$ cat src/rtl/count_seq_pkg.sv
// Shared types and constants for the count sequencer: FSM state encoding,
// direction codes and default widths.
package count_seq_pkg;

   localparam int DEF_WIDTH = 8;
   localparam int DEF_REP_W = 4;

   localparam logic DIR_UP   = 1'b1;
   localparam logic DIR_DOWN = 1'b0;

   typedef enum logic [1:0] {
      IDLE = 2'd0,
      RUN  = 2'd1,
      DONE = 2'd2
   } state_t;

endpackage : count_seq_pkg

$ cat src/rtl/updown_counter.sv
// Loadable WIDTH-bit up/down counter. Load wins over enable; the count
// wraps modulo 2^WIDTH in both directions.
module updown_counter
   import count_seq_pkg::*;
#(
   parameter int WIDTH = DEF_WIDTH
) (
   input  logic             clk,
   input  logic             rst,
   input  logic             load,
   input  logic [WIDTH-1:0] load_val,
   input  logic             en,
   input  logic             dir,
   output logic [WIDTH-1:0] q
);

   logic [WIDTH-1:0] q_r;

   // Counter register: async clear, then load, then step in the chosen direction.
   always_ff @(posedge clk or posedge rst) begin
      if (rst) begin
         q_r <= '0;
      end else if (load) begin
         q_r <= load_val;
      end else if (en) begin
         if (dir == DIR_UP) begin
            q_r <= q_r + WIDTH'(1);
         end else begin
            q_r <= q_r - WIDTH'(1);
         end
      end else begin
         q_r <= q_r;
      end
   end

   assign q = q_r;

endmodule : updown_counter

$ cat src/rtl/count_sequencer.sv
// Command-driven count sequencer. A command supplies direction, start, end
// and pass count; the block counts start..end once per pass, pulsing wrap at
// the end of each pass and done after the last one. Pause freezes the run,
// abort drops straight back to idle without a done pulse.
module count_sequencer
   import count_seq_pkg::*;
#(
   parameter int WIDTH = DEF_WIDTH,
   parameter int REP_W = DEF_REP_W
) (
   input  logic             clk,
   input  logic             rst,
   input  logic             cmd_valid,
   output logic             cmd_ready,
   input  logic             cmd_dir,
   input  logic [WIDTH-1:0] cmd_start,
   input  logic [WIDTH-1:0] cmd_end,
   input  logic [REP_W-1:0] cmd_reps,
   input  logic             pause,
   input  logic             abort,
   output logic [WIDTH-1:0] cnt_out,
   output logic             busy,
   output logic             wrap,
   output logic             done
);

   state_t           state_r;
   state_t           state_nx_s;

   logic             dir_r;
   logic [WIDTH-1:0] start_r;
   logic [WIDTH-1:0] end_r;
   logic [REP_W-1:0] reps_left_r;

   logic             accept_s;
   logic             reps_dec_s;
   logic             cnt_load_s;
   logic [WIDTH-1:0] cnt_load_val_s;
   logic             cnt_en_s;
   logic             wrap_s;
   logic [WIDTH-1:0] cnt_s;
   logic [REP_W-1:0] reps_norm_s;

   // A zero pass count is treated as a single pass.
   always_comb begin
      if (cmd_reps == '0) begin
         reps_norm_s = REP_W'(1);
      end else begin
         reps_norm_s = cmd_reps;
      end
   end

   // State register.
   always_ff @(posedge clk or posedge rst) begin
      if (rst) begin
         state_r <= IDLE;
      end else begin
         state_r <= state_nx_s;
      end
   end

   // Next-state and datapath control: accept in IDLE, step/reload in RUN,
   // one-cycle DONE. Abort outranks pause, pause outranks counting.
   always_comb begin
      state_nx_s     = state_r;
      accept_s       = 1'b0;
      reps_dec_s     = 1'b0;
      cnt_load_s     = 1'b0;
      cnt_load_val_s = start_r;
      cnt_en_s       = 1'b0;
      wrap_s         = 1'b0;
      case (state_r)
         IDLE: begin
            if (cmd_valid) begin
               accept_s       = 1'b1;
               cnt_load_s     = 1'b1;
               cnt_load_val_s = cmd_start;
               state_nx_s     = RUN;
            end else begin
               state_nx_s     = IDLE;
            end
         end
         RUN: begin
            if (abort) begin
               state_nx_s = IDLE;
            end else if (pause) begin
               state_nx_s = RUN;
            end else if (cnt_s != end_r) begin
               cnt_en_s   = 1'b1;
               state_nx_s = RUN;
            end else begin
               wrap_s = 1'b1;
               if (reps_left_r == REP_W'(1)) begin
                  state_nx_s = DONE;
               end else begin
                  reps_dec_s     = 1'b1;
                  cnt_load_s     = 1'b1;
                  cnt_load_val_s = start_r;
                  state_nx_s     = RUN;
               end
            end
         end
         DONE: begin
            state_nx_s = IDLE;
         end
         default: begin
            state_nx_s = IDLE;
         end
      endcase
   end

   // Command field latches, captured only on accept.
   always_ff @(posedge clk or posedge rst) begin
      if (rst) begin
         dir_r   <= DIR_DOWN;
         start_r <= '0;
         end_r   <= '0;
      end else if (accept_s) begin
         dir_r   <= cmd_dir;
         start_r <= cmd_start;
         end_r   <= cmd_end;
      end else begin
         dir_r   <= dir_r;
         start_r <= start_r;
         end_r   <= end_r;
      end
   end

   // Remaining-pass counter: loaded on accept, decremented at each non-final pass end.
   always_ff @(posedge clk or posedge rst) begin
      if (rst) begin
         reps_left_r <= '0;
      end else if (accept_s) begin
         reps_left_r <= reps_norm_s;
      end else if (reps_dec_s) begin
         reps_left_r <= reps_left_r - REP_W'(1);
      end else begin
         reps_left_r <= reps_left_r;
      end
   end

   updown_counter #(
      .WIDTH (WIDTH)
   ) u_counter (
      .clk      (clk),
      .rst      (rst),
      .load     (cnt_load_s),
      .load_val (cnt_load_val_s),
      .en       (cnt_en_s),
      .dir      (dir_r),
      .q        (cnt_s)
   );

   // cmd_ready is held low during reset even though the state already reads IDLE.
   assign cmd_ready = (state_r == IDLE) && !rst;
   assign busy      = (state_r == RUN) || (state_r == DONE);
   assign done      = (state_r == DONE);
   assign wrap      = wrap_s;
   assign cnt_out   = cnt_s;

endmodule : count_sequencer

$ cat config.mk
export PLATFORM = asap7
export DESIGN_NAME = count_sequencer
export DESIGN_NICKNAME = d
export VERILOG_FILES = /design/src/rtl/count_seq_pkg.sv /design/src/rtl/updown_counter.sv /design/src/rtl/count_sequencer.sv
export SDC_FILE = /design/constraint.sdc
export NUM_CORES = 1
export LEC_CHECK = 0
export BUFFER_PORTS_ARGS = -buffer_cell BUFx2_ASAP7_75t_R
export CORE_MARGIN = 1.5
export CORE_UTILIZATION = 35
export CORNER = TC
export CTS_BUF_LIST = BUFx8_ASAP7_75t_R
export DETAILED_ROUTE_END_ITERATION = 16
export GPL_TIMING_DRIVEN = 1
export SETUP_SLACK_MARGIN = 20.0
export SYNTH_ARGS = -nofsm -noshare
export SYNTH_HDL_FRONTEND = slang
export SYNTH_HIERARCHICAL = 1
export SYNTH_MINIMUM_KEEP_SIZE = 0
export SYNTH_SLANG_ARGS = --single-unit
export TNS_END_PERCENT = 10
$ cat constraint.sdc
# times in ps, capacitances in fF
create_clock -name clk -period 350 [get_ports clk]
set_input_delay 17.5 -clock clk [delete_from_list [all_inputs] [get_ports clk]]
set_output_delay 17.5 -clock clk [all_outputs]
set_load 2 [all_outputs]
==> out/metrics.csv, run 1 <==
stage,metric,value,unit
setup_path,stage delay of the slowest cell on the critical path,60,ps
die,die footprint,149,µm²
setup_path,crit start category,flip-flop,
detailed_routing,Pre-antenna DRT Iters,4,
global_route,combined global-route utilization of all metal layers,0.0521,
global_route,M4 track demand over resource,0.0205,
die,horizontal extent of the die,12.2,µm
yosys,count of state elements after synthesis,31,
sta,slew at the pin with the worst max-slew slack,77.4,ps
sta,Fmax,3100,MHz
global_route,M3 GRT Util,0.0896,
cts,clock-pin slew on the worst setup and hold paths,14,ps
sta,Layout Skew,1.70,ps
detailed_routing,drt first-iter violations,58,
detailed_routing,per-cell routed wire length,1.67,µm
sta,setup repair after global routing missed its margin,no,
setup_path,worst-path cell chain,INVx1 -> XOR2x1 -> AND4x2 -> AND3x4 -> AO21x1 -> INVx5 -> NAND2x1 -> AO21x1 -> OA211x2,
yosys,count of mapped cells out of synthesis,204,
global_route,sum of overflow across all layers after global routing,0,
global_route,GR Layer Usage M2,0.127,
cts,master cell of the clock root buffer,BUFx8,
cts,count of clock tree sinks,31,
run,Max Cap Viol,0,
yosys,post-synth design cell area,29.8,µm²
cells_and_area,final non-filler cell total,369,
sta,fin crit share,0.921,
setup_path,arrival time of data at the critical path endpoint,352,ps
placement,routability-driven placement congestion ratio,0.549,
hold_path,Min-Delay Path Class,input port to asynchronous set/reset pin,
cells_and_area,fraction of final layout cells sized beyond drive strength 1,0.479,
cells_and_area,diode insertion count for antenna repair,0,
setup_path,crit-path max FO,9,
global_route,most crowded layer after global routing,M2,
setup_path,data required time of the critical path,380,ps
cts,total CTS buffers,5,
run_status,status,completed,
setup_path,WS Path Type,flip-flop to flip-flop,
global_route,first-pass GRT wire length,995,µm
detailed_routing,"antenna viol nets, final",0,
yosys,synthesis warning total,33,
cells_and_area,filler cell count,458,
cts,later-pin clock latency in the skew report,46,ps
placement,# port buffers,37,
detailed_routing,M3 routed wirelength,258,µm
detailed_routing,ratio of routed vias to standard cells,5.94,
pwr,leakage power total,0.0269,µW
cts,cells resized by post-CTS repair,0,
sta,final count of pins violating max slew,0,
detailed_routing,wire length the detailed router placed on M2,266,µm
pwr,Worst VDD drop,0.00289,V
yosys,syn avg cell area,0.146,µm²
cts,clock tree from TritonCTS,done,
cts,maximum number of buffers from clock root to sink,2,
die,Std-Cell Rows,33,
global_route,largest net degree at the start of global routing,24,
die,area of the core region,81.8,µm²
setup_path,crit end category,flip-flop,
die,I/O pins,38,
cts,CTS HTree Levels,2,
cells_and_area,synthesis-to-layout area growth,30.6,%
yosys,post-synthesis cell type count,33,
detailed_routing,vias after detailed routing,2192,
detailed_routing,M4 Routed Length,62,µm
detailed_routing,remaining routing DRC violations,0,
placement,total placed cells including tap cells,344,
sta,total count of hold-check failures in the final report,0,
sta,slew margin rel.,0.758,
sta,Setup Viol. Count Final,0,
setup_path,most numerous cell on the critical path,AO21x1,
die,die height,12.2,µm
sta,setup_tns,0,ps
sta,final period demand of the worst path,322,ps
yosys,sequential share of the synthesized area,0.395,
die,effective utilization at floorplan,0.364,
cells_and_area,Nets,330,
detailed_routing,wire length after detailed routing,615,µm
pwr,Power Density,12300,nW/µm²
global_route,number of global-route vias before repair,2066,
placement,final HPWL from detailed placement,489,µm
setup_path,standard cell with the maximum stage delay on the critical path,DFFASRHQNx1,
where the power goes:
part / switching [µW] / total [µW] / internal (µW)
registers: 22.8 / 153 / 130
clock network: 37.8 / 96.5 / 58.7
logic: 109 / 230 / 121
metrics by stage:
stage | util | cell area, µm² | worst slack [ps] | hold WS (ps) | total power, µW
2_1_floorplan | - | 31.2 | 5.57 | 13.1 | 330
3_3_place_gp | 0.446 | 36.5 | 33.7 | 39.1 | 381
3_5_place_dp | 0.446 | 36.5 | 29.5 | 38.6 | 382
4_1_cts | 0.476 | 38.9 | 27.5 | 4.95 | 482
5_1_grt | 0.476 | 38.9 | 20.6 | 5.28 | 499
6_report | 0.476 | 38.9 | 27.5 | 3.95 | 480
final timing paths:
check | depth (start not counted) | to | startpoint | slack [ps]
min in group clk | 3 | reps_left_r[1] | cmd_reps[1] | 7
max in group asynchronous | 4 | start_r[3] | rst | 297
max | 9 | u_counter/q[6] | u_counter/q[3] | 28
min | 3 | u_counter/q[7] | rst | 4
min reg2reg | 2 | start_r[3] | start_r[3] | 67
max reg2reg | 9 | u_counter/q[6] | u_counter/q[3] | 28
sequential cells by signal, indices dropped and copies added, names as in the netlist:
name         count
u_counter/q      8
start_r          8
end_r            8
reps_left_r      4
dir_r            1
state_r          2
final cells by class:
class / count / area (µm²) / share of cell area
Clock buffer: 6 / 1.05 / 0.0270
Sequential cell: 31 / 11.8 / 0.302
Tie cell: 31 / 1.36 / 0.0348
Inverter: 21 / 1.04 / 0.0266
Clock inverter: 1 / 0.0583 / 0.00150
Multi-Input combinational cell: 142 / 16.3 / 0.418
Tap cell: 66 / 1.92 / 0.0495
Timing Repair Buffer: 71 / 5.47 / 0.141
cell usage after synthesis:
cell         count  area, µm²
DFFASRHQNx1     31       11.8
OA21x2          24       2.45
INVx1           20      0.875
NAND2x1         20       1.75
AND2x2          12       1.05
XNOR2x1         10       1.75
AND4x1           9      0.919
AND3x1           7      0.612
AO21x1           7      0.612
NOR2x1           6      0.525
OR2x2            5      0.437
XNOR2x2          5      0.802
XOR2x2           5      0.802
AO31x2           4      0.933
OR5x1            4      0.467
XOR2x1           4      0.700
BUFx2            3      0.219
BUFx3            3      0.262
OA211x2          3      0.350
OR3x1            3      0.262
OR4x1            3      0.306
AND4x2           2      0.233
AND5x1           2      0.233
NAND3x1          2      0.321
TIEHIx1          2     0.0875
AND3x4           1      0.204
AO21x2           1      0.102
AO22x1           1      0.131
BUFx4f           1      0.117
BUFx6f           1      0.146
FAx1             1      0.204
INVx2            1     0.0583
OAI21x1          1      0.117
layer usage:
| metal | up-vias | part of all wire |
|---|---|---|
| M7 | - | 0 |
| M6 | 0 | 0 |
| M5 | 0 | 0.044 |
| M4 | 24 | 0.10 |
| M3 | 107 | 0.42 |
| M2 | 1233 | 0.43 |
| M1 | 828 | - |
worst max-delay path, delay by kind of cell (launching register included):
family                    cells  cell delay (ps)
AOI/OAI and AO/OA             3               77
buffers and inverters         2               45
xor gates and xnor gates      1               26
and+or+nand+nor               3               95
DFF                           1               60
cell usage in the layout (no fill, tap or decap), types with 5 or more instances in the layout:
| master | Yosys | final |
|---|---|---|
| BUFx2 | 3 | 55 |
| DFFASRHQNx1 | 31 | 31 |
| TIEHIx1 | 2 | 31 |
| OA21x2 | 24 | 24 |
| NAND2x1 | 20 | 20 |
| INVx1 | 20 | 16 |
| BUFx3 | 3 | 15 |
| AND2x2 | 12 | 12 |
| XNOR2x1 | 10 | 10 |
| AND4x1 | 9 | 9 |
| AND3x1 | 7 | 7 |
| AO21x1 | 7 | 7 |
| NOR2x1 | 6 | 6 |
| BUFx8 | 0 | 6 |
| XOR2x2 | 5 | 5 |
| OR2x2 | 5 | 5 |
| INVx2 | 1 | 5 |
| XNOR2x2 | 5 | 5 |
cells by family after synthesis:
| family | after synthesis | share of synthesized area |
|---|---|---|
| simple gates | 76 | 0.246 |
| xor+xnor | 24 | 0.136 |
| other cells | 2 | 0.00294 |
| buf+inv | 29 | 0.0563 |
| compound gates | 41 | 0.158 |
| flops | 31 | 0.395 |
| fa+ha+maj | 1 | 0.00685 |
what timing repair did:
item                                   in CTS  in global routing
hold buffers                               18                  0
endpoints found under the hold margin      25                  0
setup buffers                               0                  0
setup endpoints to repair                   0                  0
Power figures use the tool's default switching activity.
==> run 2, diff against run 1 <==
--- a/config.mk
+++ b/config.mk
@@ -7,12 +7,13 @@
 export LEC_CHECK = 0
 export BUFFER_PORTS_ARGS = -buffer_cell BUFx2_ASAP7_75t_R
 export CORE_MARGIN = 1.5
-export CORE_UTILIZATION = 35
+export CORE_UTILIZATION = 24
 export CORNER = TC
 export CTS_BUF_LIST = BUFx8_ASAP7_75t_R
 export DETAILED_ROUTE_END_ITERATION = 16
 export GPL_TIMING_DRIVEN = 1
 export SETUP_SLACK_MARGIN = 20.0
+export SKIP_CTS_REPAIR_TIMING = 1
 export SYNTH_ARGS = -nofsm -noshare
 export SYNTH_HDL_FRONTEND = slang
 export SYNTH_HIERARCHICAL = 1
==> out/metrics.csv, run 2 (same netlist as run 1, synthesis figures left out) <==
stage,metric,value,unit,change
sta,setup repair after global routing missed its margin,no,,unchanged
cts,clock-pin slew on the worst setup and hold paths,15,ps,was 14 ps
setup_path,crit-path max FO,10,,was 9
die,horizontal extent of the die,14.1,µm,was 12.2 µm
cts,total CTS buffers,5,,unchanged
global_route,largest net degree at the start of global routing,24,,unchanged
placement,post-placement worst setup slack,13.3,ps,was 29.5 ps
global_route,number of global-route vias before repair,1929,,was 2066
cts,count of clock tree sinks,31,,unchanged
detailed_routing,wire length the detailed router placed on M2,295,µm,was 266 µm
cells_and_area,"commonest non-fill, non-tap cells in the layout","55 x BUFx2, 31 x DFFASRHQNx1, 31 x TIEHIx1",,unchanged
detailed_routing,per-cell routed wire length,1.68,µm,was 1.67 µm
setup_path,standard cell with the maximum stage delay on the critical path,DFFASRHQNx1,,unchanged
detailed_routing,M4 Routed Length,59,µm,was 62 µm
detailed_routing,ratio of routed vias to standard cells,5.62,,was 5.94
cts,master cell of the clock root buffer,BUFx8,,unchanged
detailed_routing,M3 routed wirelength,275,µm,was 258 µm
sta,worst hold slack across all endpoints,5.58,ps,was 3.95 ps
setup_path,arrival time of data at the critical path endpoint,346,ps,was 352 ps
setup_path,crit start category,flip-flop,,unchanged
cells_and_area,synthesis-to-layout area growth,32.6,%,was 30.6%
placement,routability-driven placement congestion ratio,0.518,,was 0.549
cts,later-pin clock latency in the skew report,47,ps,was 46 ps
run_status,status,completed,,unchanged
sta,Fmax,3170,MHz,was 3100 MHz
placement,# port buffers,37,,unchanged
setup_path,crit end category,flip-flop,,unchanged
pwr,Worst VDD drop,0.00300,V,was 0.00289 V
detailed_routing,remaining routing DRC violations,0,,unchanged
cells_and_area,Post-Layout Inst Area,39.5,µm²,was 38.9 µm²
sta,final period demand of the worst path,315,ps,was 322 ps
detailed_routing,"antenna viol nets, final",0,,unchanged
sta,fin crit share,0.901,,was 0.921
global_route,combined global-route utilization of all metal layers,0.0407,,was 0.0521
hold_path,Min-Delay Path Class,input port to flip-flop,,was input port to asynchronous set/reset pin
setup_path,worst flop-to-flop path startpoint,u_counter/q[3],,unchanged
die,die footprint,200,µm²,was 149 µm²
cells_and_area,"commonest non-fill, non-tap cell in the layout",BUFx2,,unchanged
run,Max Cap Viol,0,,unchanged
die,Std-Cell Rows,40,,was 33
cells_and_area,final non-filler cell total,387,,was 369
die,I/O pins,38,,unchanged
hold_path,beginning of the worst hold path,cmd_reps[1],,
setup_path,worst-path cell chain,INVx1 -> BUFx3 -> XNOR2x1 -> OR4x1 -> OA21x2 -> AND2x2 -> XNOR2x2 -> AO21x1,,was INVx1 -> XOR2x1 -> AND4x2 -> AND3x4 -> AO21x1 -> INVx5 -> NAND2x1 -> AO21x1 -> OA211x2
sta,slew at the pin with the worst max-slew slack,73.8,ps,was 77.4 ps
pwr,leakage power total,0.0270,µW,was 0.0269 µW
placement,"Cell Area, Placed",36.9,µm²,was 36.5 µm²
setup_path,number of cells traversed by the worst register-to-register path,8,,was 9
detailed_routing,wire length after detailed routing,650,µm,was 615 µm
placement,total placed cells including tap cells,359,,was 344
placement,final HPWL from detailed placement,534,µm,was 489 µm
sta,final worst-path setup slack,34.6,ps,was 27.5 ps
cells_and_area,Nets,333,,was 330
setup_path,stage delay of the slowest cell on the critical path,61,ps,was 60 ps
cts,clock tree from TritonCTS,done,,unchanged
die,die height,14.1,µm,was 12.2 µm
cells_and_area,diode insertion count for antenna repair,0,,unchanged
cts,maximum number of buffers from clock root to sink,2,,unchanged
pwr,Power Density,12200,nW/µm²,was 12300 nW/µm²
sta,slew margin rel.,0.769,,was 0.758
cells_and_area,fraction of final layout cells sized beyond drive strength 1,0.492,,was 0.479
setup_path,Critical Path Source,u_counter/q[3],,unchanged
sta,setup_tns,0,ps,unchanged
hold_path,cell count of the worst hold path,3,,
detailed_routing,Pre-antenna DRT Iters,3,,was 4
detailed_routing,vias after detailed routing,2175,,was 2192
global_route,sum of overflow across all layers after global routing,0,,unchanged
global_route,first-pass GRT wire length,1020,µm,was 995 µm
sta,total count of hold-check failures in the final report,0,,unchanged
sta,Setup Viol. Count Final,0,,unchanged
sta,Layout Skew,2.41,ps,was 1.70 ps
setup_path,WS Path Type,flip-flop to flip-flop,,unchanged
detailed_routing,drt first-iter violations,56,,was 58
cts,CTS HTree Levels,2,,unchanged
setup_path,data required time of the critical path,380,ps,about the same
die,effective utilization at floorplan,0.248,,was 0.364
sta,final count of pins violating max slew,0,,unchanged
die,area of the core region,120,µm²,was 81.8 µm²
==> run 2: cell count changes in the layout (fill, tap and decap cells not counted), sizes merged <==
cell  delta
BUF      +2
INV      +2
==> run 2: path summary, 6_finish.rpt <==
path | slack, ps | endpoint
max in group asynchronous | 295 | start_r[6]
min in group asynchronous | 7 | u_counter/q[6]
max | 35 | u_counter/q[2]
min | 6 | reps_left_r[1]
min reg2reg | 67 | start_r[5]
max reg2reg | 35 | u_counter/q[2]
==> run 2: routing by layer <==
metal | vias up | global-route usage | share of wire
M3 | 114 | 0.0702 | 0.42
M6 | 0 | 0 | 0
M5 | 0 | 0.0104 | 0.031
M2 | 1206 | 0.105 | 0.45
M4 | 22 | 0.0152 | 0.091
M1 | 833 | - | -
M7 | - | 0 | 0
==> run 2: worst max-delay path: cells and delay by family, from the launching register on <==
kind            cells  cell delay, ps
flops               1              61
buf+inv             2              44
simple gates        2              81
xor+xnor            2              49
compound gates      2              63
==> run 2: layout make-up <==
type | instances | area [µm²]
inverters | 21 | 1.05
multi-input cells | 142 | 16.3
clock inverters | 3 | 0.175
well taps | 80 | 2.33
clock buffers | 5 | 0.875
tie cells | 31 | 1.36
flip-flops and latches | 31 | 11.8
repair buffers | 74 | 5.67
fillers | 589 | 80.6
==> run 2: where the power goes <==
part           switching (µW)  internal, µW
clock network            39.0          50.6
logic                     113           126
registers                22.8           130
==> run 2: stage by stage <==
step                      utilization  total power [µW]
after floorplan                     -               330
after global placement          0.307               384
after detailed placement        0.307               385
after CTS                       0.316               476
after global routing            0.329               499
final                           0.329               481
